$ cat src/rtl/frame_dump_ctrl.sv
// Frame buffer dump sequencer: reads the downsampled buffer word by word and
// streams it MSB-first to the debug UART, with an optional 2-byte sync header.
module frame_dump_ctrl #(
   parameter int unsigned COLS        = 40,
   parameter int unsigned ROWS        = 30,
   parameter int unsigned HOLDOFF     = 8191,
   parameter bit          SEND_HEADER = 1'b1,
   parameter logic [7:0]  SYNC0       = 8'hA5,
   parameter logic [7:0]  SYNC1       = 8'h5A,
   localparam int unsigned XW = (COLS > 1) ? $clog2(COLS) : 1,
   localparam int unsigned YW = (ROWS > 1) ? $clog2(ROWS) : 1
) (
   input  logic          clk,
   input  logic          areset_n,
   input  logic          start,
   input  logic          abort,
   output logic [XW-1:0] rd_x,
   output logic [YW-1:0] rd_y,
   input  logic [31:0]   rd_data,
   output logic [7:0]    tx_data,
   output logic          tx_write,
   input  logic          tx_busy,
   output logic          busy,
   output logic          freeze,
   output logic          done
);

   typedef enum logic [2:0] {
      S_IDLE, S_HDR0, S_HDR1, S_ADDR, S_LATCH, S_SEND, S_DONE
   } state_t;

   localparam logic [15:0]   HOLD_MAX = 16'(HOLDOFF);
   localparam logic [XW-1:0] X_LAST   = XW'(COLS - 1);
   localparam logic [YW-1:0] Y_LAST   = YW'(ROWS - 1);

   state_t        state_q;
   logic [15:0]   hold_q, hold_d;
   logic [31:0]   shreg_q;
   logic [1:0]    idx_q;
   logic [XW-1:0] x_q;
   logic [YW-1:0] y_q;
   logic [7:0]    txd_q;
   logic          txw_q;
   logic          busy_q;
   logic          done_q;
   logic          ready;

   // Idle time since the UART last reported busy, saturating at HOLDOFF.
   always_comb begin
      hold_d = hold_q;
      if (tx_busy)
         hold_d = '0;
      else if (hold_q < HOLD_MAX)
         hold_d = hold_q + 16'd1;
   end

   assign ready = (hold_q == HOLD_MAX) && !tx_busy && !txw_q;

   always_ff @(posedge clk or negedge areset_n) begin
      if (!areset_n) begin
         state_q <= S_IDLE;
         hold_q  <= '0;
         shreg_q <= '0;
         idx_q   <= '0;
         x_q     <= '0;
         y_q     <= '0;
         txd_q   <= '0;
         txw_q   <= 1'b0;
         busy_q  <= 1'b0;
         done_q  <= 1'b0;
      end else begin
         hold_q <= hold_d;
         txw_q  <= 1'b0;
         done_q <= 1'b0;
         if (abort && state_q != S_IDLE) begin
            state_q <= S_IDLE;
            x_q     <= '0;
            y_q     <= '0;
            busy_q  <= 1'b0;
         end else begin
            case (state_q)
               S_IDLE: begin
                  if (start && !abort) begin
                     state_q <= SEND_HEADER ? S_HDR0 : S_ADDR;
                     x_q     <= '0;
                     y_q     <= '0;
                     busy_q  <= 1'b1;
                  end
               end
               S_HDR0: begin
                  if (ready) begin
                     txd_q   <= SYNC0;
                     txw_q   <= 1'b1;
                     state_q <= S_HDR1;
                  end
               end
               S_HDR1: begin
                  if (ready) begin
                     txd_q   <= SYNC1;
                     txw_q   <= 1'b1;
                     state_q <= S_ADDR;
                  end
               end
               // Buffer read has one cycle of latency after an address change.
               S_ADDR: state_q <= S_LATCH;
               S_LATCH: begin
                  shreg_q <= rd_data;
                  idx_q   <= '0;
                  state_q <= S_SEND;
               end
               S_SEND: begin
                  if (ready) begin
                     txd_q   <= shreg_q[31:24];
                     txw_q   <= 1'b1;
                     shreg_q <= {shreg_q[23:0], 8'h00};
                     idx_q   <= idx_q + 2'd1;
                     if (idx_q == 2'd3) begin
                        if (x_q == X_LAST && y_q == Y_LAST) begin
                           state_q <= S_DONE;
                        end else begin
                           state_q <= S_ADDR;
                           if (x_q == X_LAST) begin
                              x_q <= '0;
                              y_q <= y_q + 1'b1;
                           end else begin
                              x_q <= x_q + 1'b1;
                           end
                        end
                     end
                  end
               end
               S_DONE: begin
                  done_q  <= 1'b1;
                  busy_q  <= 1'b0;
                  x_q     <= '0;
                  y_q     <= '0;
                  state_q <= S_IDLE;
               end
               default: state_q <= S_IDLE;
            endcase
         end
      end
   end

   assign rd_x     = x_q;
   assign rd_y     = y_q;
   assign tx_data  = txd_q;
   assign tx_write = txw_q;
   assign busy     = busy_q;
   assign freeze   = busy_q;
   assign done     = done_q;

endmodule

$ cat config.mk
export PLATFORM = asap7
export DESIGN_NAME = frame_dump_ctrl
export DESIGN_NICKNAME = d
export VERILOG_FILES = /design/src/rtl/frame_dump_ctrl.sv
export SDC_FILE = /design/constraint.sdc
export NUM_CORES = 1
export LEC_CHECK = 0
export ABC_AREA = 1
export BUFFER_PORTS_ARGS = -buffer_cell BUFx3_ASAP7_75t_R
export CELL_PAD_IN_SITES_DETAIL_PLACEMENT = 1
export CELL_PAD_IN_SITES_GLOBAL_PLACEMENT = 1
export CORE_ASPECT_RATIO = 0.9
export CORE_MARGIN = 1
export CORE_UTILIZATION = 47
export CORNER = BC
export CTS_BUF_LIST = BUFx4_ASAP7_75t_R BUFx8_ASAP7_75t_R BUFx16f_ASAP7_75t_R
export DETAILED_ROUTE_END_ITERATION = 10
export GPL_ROUTABILITY_DRIVEN = 1
export MAX_ROUTING_LAYER = M5
export PLACE_DENSITY_LB_ADDON = 0.1
export RECOVER_POWER = 50
export SYNTH_ARGS = -nofsm -noshare
export SYNTH_HDL_FRONTEND = slang
export SYNTH_SLANG_ARGS = --single-unit
export TNS_END_PERCENT = 20
$ cat constraint.sdc
# times in ps, capacitances in fF
create_clock -name clk -period 320 [get_ports clk]
set_input_delay 96 -clock clk [delete_from_list [all_inputs] [get_ports clk]]
set_output_delay 96 -clock clk [all_outputs]
set_load 0.5 [all_outputs]
==> results of run 1 <==
## routing by layer
metal / GRT usage [%] / share of wire, % / vias to the layer above
M3: 15.9 / 49 / 169
M2: 17.9 / 40 / 2499
M7: - / 0 / -
M4: 3.00 / 6.2 / 53
M5: 2.51 / 3.9 / 0
M6: - / 0 / 0
M1: - / - / 1772
## synth_stat cells (2+ instances only)
master,n
INVx2,4
AO21x1,64
BUFx3,8
OA21x2,16
OR2x2,4
AND3x1,7
INVx1,55
DFFASRHQNx1,75
NAND3x1,10
BUFx4f,2
XOR2x2,7
BUFx2,13
OAI21x1,49
AOI21x1,14
NAND2x1,68
AND2x2,12
NOR3x1,7
NAND2x2,5
NOR2x2,3
NOR2x1,68
## cell families (layout without fill, tap and decap cells)
kind of cell,count (synthesis),in the layout,synth area share (%)
AO/OA/AOI/OAI,146,146,22.2
XOR/XNOR,7,7,1.66
buffers and inverters,84,144,7.02
flip-flops,75,75,42.1
other,1,75,0.0648
AND/OR/NAND/NOR,186,186,26.9
## sequential cells by signal, indices dropped and copies added (netlist names)
register  flops
state_q       3
hold_q       16
shreg_q      32
rd_x          6
done          1
idx_q         2
tx_write      1
tx_data       8
busy          1
rd_y          5
## per-stage QoR
| stage | std cells | worst slack (ps) |
|---|---|---|
| 6_report | 715 | 32.8 |
| 4_1_cts | 715 | 58.7 |
| 2_1_floorplan | 573 | 57.0 |
| 3_5_place_dp | 699 | 48.0 |
| 5_1_grt | 715 | 18.5 |
| 3_3_place_gp | 699 | 53.0 |
## power breakdown
part | switching (W) | total [W] | internal, W
registers | 0.0000651 | 0.000495 | 0.000430
clock network | 0.000125 | 0.000227 | 0.000102
logic | 0.000228 | 0.000412 | 0.000184
total | 0.000417 | 0.00113 | 0.000717
## worst max-delay path: stages (launching register included)
cell	delay, ps
DFFASRHQNx1	50
INVx1	22
NOR2x1	20
NAND2x1	41
INVx2	18
BUFx6f	27
NOR2x1	29
AO21x1	17
OA21x2	15
## worst paths after layout
kind                         endpoint  cells past startpoint  slack, ps  startpoint
setup / recovery           tx_data[5]                      8         33  state_q[1]
hold / removal              hold_q[6]                      1         40   hold_q[6]
setup reg to reg           tx_data[5]                      8         33  state_q[1]
hold reg to reg             hold_q[6]                      1         40   hold_q[6]
max in group asynchronous  tx_data[0]                      1        164    areset_n
min in group asynchronous     rd_x[3]                      1         92    areset_n
## final cells by class
class,instances,area [µm²],share of cell area [%]
clock buffer,12,1.30,1.65
clock inverter,4,0.306,0.390
inverter,60,2.71,3.45
multi-input combinational,339,34.2,43.5
sequential,75,28.4,36.2
tap,82,2.39,3.04
tie,75,3.28,4.17
timing repair buffer,68,5.98,7.61
==> impl_metrics.tcl, run 1 <==
set metrics [dict create \
    initial_utilization_pct 48.5 \
    hold_viol_final 0 \
    clkTransAtPathRegs_ps 18 \
    max_slew_margin_pct 16.0 \
    vias 4493 \
    maxCapViolCount 0 \
    p_leak_nw 39.0 \
    arrival_ps 321 \
    yosys_most_used_dff "DFFASRHQNx1" \
    clock-sinks 75 \
    grt_pass1_wl_um 2050 \
    synth_top_area_cell "DFFASRHQNx1" \
    io_pins 60 \
    yosysWarnings 1 \
    drive_gt1_share_pct 21.5 \
    m4_length_um 74 \
    synthArstFlopShare_pct 100 \
    cts_setup_buffers 0 \
    timing.hold.ws_ps 40.4 \
    ys_seq_area_share_pct 42.1 \
    wl_m2_um 482 \
    hold_class "flip-flop to flip-flop" \
    fmax_mhz 3480 \
    num-nets-final 665 \
    ant_nets 0 \
    grt_usage_pct 10.4 \
    ys_ff_latch 75 \
    setup_violations 0 \
    powerDensity_mw_per_mm2 14400 \
    synth_cell_types 28 \
    synthCells 499 \
    netlist_area_um2 67.5 \
    grt_pass1_vias 4514 \
    finalInstanceArea_um2 78.6 \
    skew_ps 2.86 \
    grt_max_degree 76 \
    clkLatencyLatePin_ps 48 \
    placed_area_um2 77.2 \
    crit_type "flip-flop to flip-flop" \
    n_antenna_cell 0 \
    die_y_um 13.4 \
    tns_ps 0 \
    cts_hold_buf 0 \
    timing.final.crit_share_pct 89.7 \
    synth_area_leaders "DFFASRHQNx1 42%, NAND2x1 8.8%, NOR2x1 8.8%" \
    crit_fanout 59 \
    cts_max_level 3 \
    status "finished clean" \
    core_um2 139 \
    wirelength_um 1190 \
    die-area_um2 196 \
    viasPerCell 6.28 \
    avgRoutedWirePerCell_um 1.67 \
    chipWidth_um 14.6 \
    vdd_drop_max_uv 5460 \
    port_buffers 59 \
    wl_m3_um 589 \
    numCtsBuffers 9 \
    first_pass_iters 3 \
    place.gp.congestion 0.627 \
    ctsResizeCount 0 \
    power_w 0.00113 \
    crit_path_end_kind "flip-flop" \
    dr.first_iter.drc_count 112 \
    cts_tree "built" \
    rsz0062_at_grt "no" \
    finish.utilization_pct 56.4 \
    rows 41 \
    slew_violations 0 \
    required_ps 354 \
    cts-root-buf "BUFx4" \
    cts_buffer_depth 2 \
    post-dp-hpwl_um 902 \
    drc 0 \
    crit_path_start_kind "flip-flop" \
    gr-total-overflow 0 \
    area_delta_synth_final_pct 16.4 \
    yosys.area.top_type_share_pct 42.1 \
    final_cell_mix "75 x DFFASRHQNx1, 75 x TIEHIx1, 69 x NOR2x1, 69 x NAND2x1, 64 x AO21x1" \
    fin_crit_ps 287 \
    tightest_slew_ps 269 \
    synth.avg_cell_area_um2 0.135 \
    fillCellCount 1059 \
]
No activity file was read; power rests on OpenSTA's default activity.
==> run 2: changes to the inputs <==
RECOVER_POWER = not set   (was 50)
==> impl_metrics.tcl, run 2 (synthesized netlist as in run 1, its figures left out) <==
set metrics [dict create \
    r2r_start "state_q[1]" \
    vdd_drop_max_uv 5450 \
    whs_endpoint "hold_q[6]" \
    rr_endpoint "tx_data[5]" \
    dr.first_iter.drc_count 102 \
    crit_fanout 59 \
    n_antenna_cell 0 \
    finalInstanceArea_um2 78.8 \
    clock-sinks 75 \
    cts_max_level 3 \
    ff2ff_path_depth 8 \
    status "finished clean" \
    cts_buffer_depth 2 \
    fin_crit_ps 279 \
    clkTransAtPathRegs_ps 18 \
    vias 4503 \
    avgRoutedWirePerCell_um 1.67 \
    largest-register "shreg_q" \
    wirelength_um 1200 \
    dp_cells 699 \
    placed_area_um2 77.2 \
    ant_nets 0 \
    crit_path_start_kind "flip-flop" \
    ctsResizeCount 0 \
    powerDensity_mw_per_mm2 14400 \
    crit_path_end_kind "flip-flop" \
    maxCapViolCount 0 \
    tns_ps 0 \
    crit_type "flip-flop to flip-flop" \
    cts_hold_buf 0 \
    fillCellCount 1053 \
    chipWidth_um 14.6 \
    grt_pass1_vias 4514 \
    drc 0 \
    cts_tree "built" \
    initial_utilization_pct 48.5 \
    gr-total-overflow 0 \
    finish.utilization_pct 56.6 \
    post-dp-hpwl_um 902 \
    port_buffers 59 \
    largest_register_ffs 32 \
    p_leak_nw 39.3 \
    grt_usage_pct 10.4 \
    stdcell_count 715 \
    rsz0062_at_grt "no" \
    hold-path-cell-count 1 \
    ff2ff_setup_slack_ps 41 \
    hp-start "hold_q[6]" \
    grt_max_degree 76 \
    first_pass_iters 2 \
    cts_setup_buffers 0 \
    tightest_slew_ps 204 \
    hold_class "flip-flop to flip-flop" \
    multiInputGateArea_um2 34.3 \
    fmax_mhz 3590 \
    required_ps 354 \
    rows 41 \
    io_pins 60 \
    numCtsBuffers 9 \
    cts-root-buf "BUFx4" \
    regArea_um2 28.4 \
    max_slew_margin_pct 36.4 \
    core_um2 139 \
    setup_violations 0 \
    final_cell_mix "75 x DFFASRHQNx1, 75 x TIEHIx1, 68 x NOR2x1, 68 x NAND2x1, 66 x BUFx3" \
    num-nets-final 665 \
    drive_gt1_share_pct 22.0 \
    die-area_um2 196 \
    skew_ps 2.86 \
    area_delta_synth_final_pct 16.7 \
    slew_violations 0 \
    timing.final.crit_share_pct 87.1 \
    hold_viol_final 0 \
    viasPerCell 6.30 \
    arrival_ps 313 \
    die_y_um 13.4 \
    grt_pass1_wl_um 2050 \
    place.gp.congestion 0.627 \
    clkLatencyLatePin_ps 48 \
]
-- run 2: per-layer routing --
metal  up-vias  global-route usage (%)  wire, µm
M1        1772                       -         -
M2        2501                    17.9       486
M3         175                    15.9       589
M4          55                    3.00        73
M5           0                    2.51        48
M6           0                       -         0
M7           -                       -         0
-- run 2: worst max-delay path by stage --
stage / from / end / slack [ps] / cells past startpoint
after CTS: state_q[1] / tx_data[5] / 59 / 8
after global placement: tx_busy / shreg_q[5] / 53 / 9
after global routing: state_q[1] / tx_data[7] / 26 / 8
after floorplan: tx_busy / shreg_q[4] / 57 / 9
final: state_q[1] / tx_data[5] / 41 / 8
after detailed placement: abort / rd_y[2] / 48 / 8
-- run 2: power by group --
part           total [W]  internal, W  switching [W]
clock           0.000227     0.000102       0.000125
sequential      0.000495     0.000430      0.0000652
combinational   0.000413     0.000185       0.000228
-- run 2: through the flow --
stage / setup WS, ps / hold WS, ps / total power, W
6_report: 41.1 / 40.4 / 0.00113
5_1_grt: 25.9 / 41.8 / 0.00118
4_1_cts: 58.7 / 40.7 / 0.00114
3_5_place_dp: 48.0 / 40.6 / 0.000918
3_3_place_gp: 53.0 / 39.7 / 0.000909
2_1_floorplan: 57.0 / 38.5 / 0.000850
-- run 2: cell type report --
cell class | count | area share, %
inverters | 60 | 3.46
repair buffers | 68 | 7.70
clock inverters | 4 | 0.389
flip-flops and latches | 75 | 36.1
clock buffers | 12 | 1.65
multi-input cells | 339 | 43.5
tie cells | 75 | 4.16
well taps | 82 | 3.03
-- run 2: worst max-delay path, stage by stage (launching register included) --
cell and delay (ps):
DFFASRHQNx1 52, INVx2 16, NOR2x1 17, NAND2x1 41, INVx2 18, BUFx6f 27
NOR2x1 29, AO21x1 17, OA21x2 15
==> run 3: changes to the inputs <==
CAP_MARGIN = 20   (was not set)
PLACE_DENSITY = 0.78   (was not set)
PLACE_DENSITY_LB_ADDON = not set   (was 0.1)
==> impl_metrics.tcl, run 3 (synthesized netlist as in run 1, its figures left out) <==
set metrics [dict create \
    numCtsBuffers 9 \
    cts_max_level 3 \
    avgRoutedWirePerCell_um 1.70 \
    r2r_start "state_q[1]" \
    vias 4461 \
    rsz0062_at_grt "no" \
    max_slew_margin_pct 68.7 \
    maxCapViolCount 0 \
    vdd_drop_max_uv 4640 \
    crit_type "flip-flop to flip-flop" \
    drive_gt1_share_pct 22.2 \
    crit_start "state_q[1]" \
    clkTransAtPathRegs_ps 18 \
    grt.busiest_layer "M2" \
    grt_pass1_wl_um 2050 \
    grt_usage_pct 10.5 \
    cts_hold_buf 0 \
    wirelength_um 1220 \
    crit_path_end_kind "flip-flop" \
    setup_violations 0 \
    die-area_um2 196 \
    m4_length_um 73 \
    place.gp.congestion 0.639 \
    grt_util_m3_pct 15.5 \
    initial_utilization_pct 48.5 \
    grt_max_degree 76 \
    p_leak_nw 39.8 \
    wl_m2_um 512 \
    num-nets-final 667 \
    tns_ps 0 \
    cts_tree "built" \
    wl_m3_um 593 \
    io_pins 60 \
    post-dp-hpwl_um 921 \
    drc 0 \
    tightest_slew_ps 100 \
    chipWidth_um 14.6 \
    viasPerCell 6.22 \
    use_m4_pct 2.43 \
    core_um2 139 \
    required_ps 354 \
    cts-root-buf "BUFx4" \
    hp-start "hold_q[7]" \
    area_delta_synth_final_pct 17.3 \
    use_m2_pct 19.0 \
    cts_setup_buffers 0 \
    clock-sinks 75 \
    skew_ps 3.18 \
    rows 41 \
    crit_path_start_kind "flip-flop" \
    clkLatencyLatePin_ps 48 \
    timing.final.crit_share_pct 87.8 \
    ctsResizeCount 0 \
    largest-register "shreg_q" \
    cts_buffer_depth 2 \
    fillCellCount 1034 \
    finish.utilization_pct 56.9 \
    largest_register_ffs 32 \
    hold_class "flip-flop to flip-flop" \
    crit_fanout 59 \
    dr.first_iter.drc_count 93 \
    fmax_mhz 3560 \
    slew_violations 0 \
    port_buffers 59 \
    gr-total-overflow 0 \
    first_pass_iters 3 \
    hold_viol_final 0 \
    powerDensity_mw_per_mm2 14300 \
    ant_nets 0 \
    grt_pass1_vias 4381 \
    arrival_ps 315 \
    n_antenna_cell 0 \
    final_cell_mix "75 x DFFASRHQNx1, 75 x TIEHIx1, 68 x NOR2x1, 68 x NAND2x1, 66 x BUFx3" \
    fin_crit_ps 281 \
    die_y_um 13.4 \
    status "finished clean" \
]
run 3: changes by cell type in the layout (fill, tap and decap cells not counted), sizes merged:
cell,delta
BUF,+2
run 3: metal layers:
| metal | vias up | part of all wire (%) |
|---|---|---|
| M7 | - | 0 |
| M6 | 0 | 0 |
| M5 | 0 | 3.1 |
| M4 | 42 | 6.0 |
| M3 | 163 | 49 |
| M2 | 2479 | 42 |
| M1 | 1777 | - |
run 3: critical path, stage by stage, from the launching register on:
cell,delay (ps)
DFFASRHQNx1,53
INVx2,17
NOR2x1,19
NAND2x1,45
INVx2,19
BUFx6f,27
NOR2x1,28
AO21x1,16
OA21x2,15
run 3: worst paths after layout:
kind	to	slack, ps	cells past startpoint
hold / removal	hold_q[7]	41	1
max in group asynchronous	hold_q[9]	199	2
hold reg to reg	hold_q[7]	41	1
min in group asynchronous	rd_x[0]	51	1
setup / recovery	tx_data[0]	39	8
setup reg to reg	tx_data[0]	39	8
run 3: layout make-up:
cell class	count	area, µm²	share of cell area, %
multi-input combinational	339	34.3	43.3
sequential	75	28.4	35.9
timing repair buffer	70	6.53	8.25
tie	75	3.28	4.14
inverter	60	2.73	3.44
tap	82	2.39	3.02
clock buffer	12	1.22	1.55
clock inverter	4	0.321	0.405
run 3: metrics by stage:
stage	hold slack, ps	cells	worst slack [ps]	power, W	area [µm²]
after floorplan	38.5	573	57.0	0.000850	70.8
after global placement	39.7	700	48.8	0.000910	77.3
after detailed placement	40.6	700	46.3	0.000919	77.3
after CTS	40.8	716	54.2	0.00114	78.9
after global routing	42.3	717	26.5	0.00118	79.2
final	40.9	717	39.1	0.00113	79.2
run 3: report_power, final:
group / leakage, nW / switching (W) / internal [W]
combinational: 30.3 / 0.000230 / 0.000186
clock: 1.14 / 0.000129 / 0.0000961
sequential: 8.38 / 0.0000644 / 0.000429
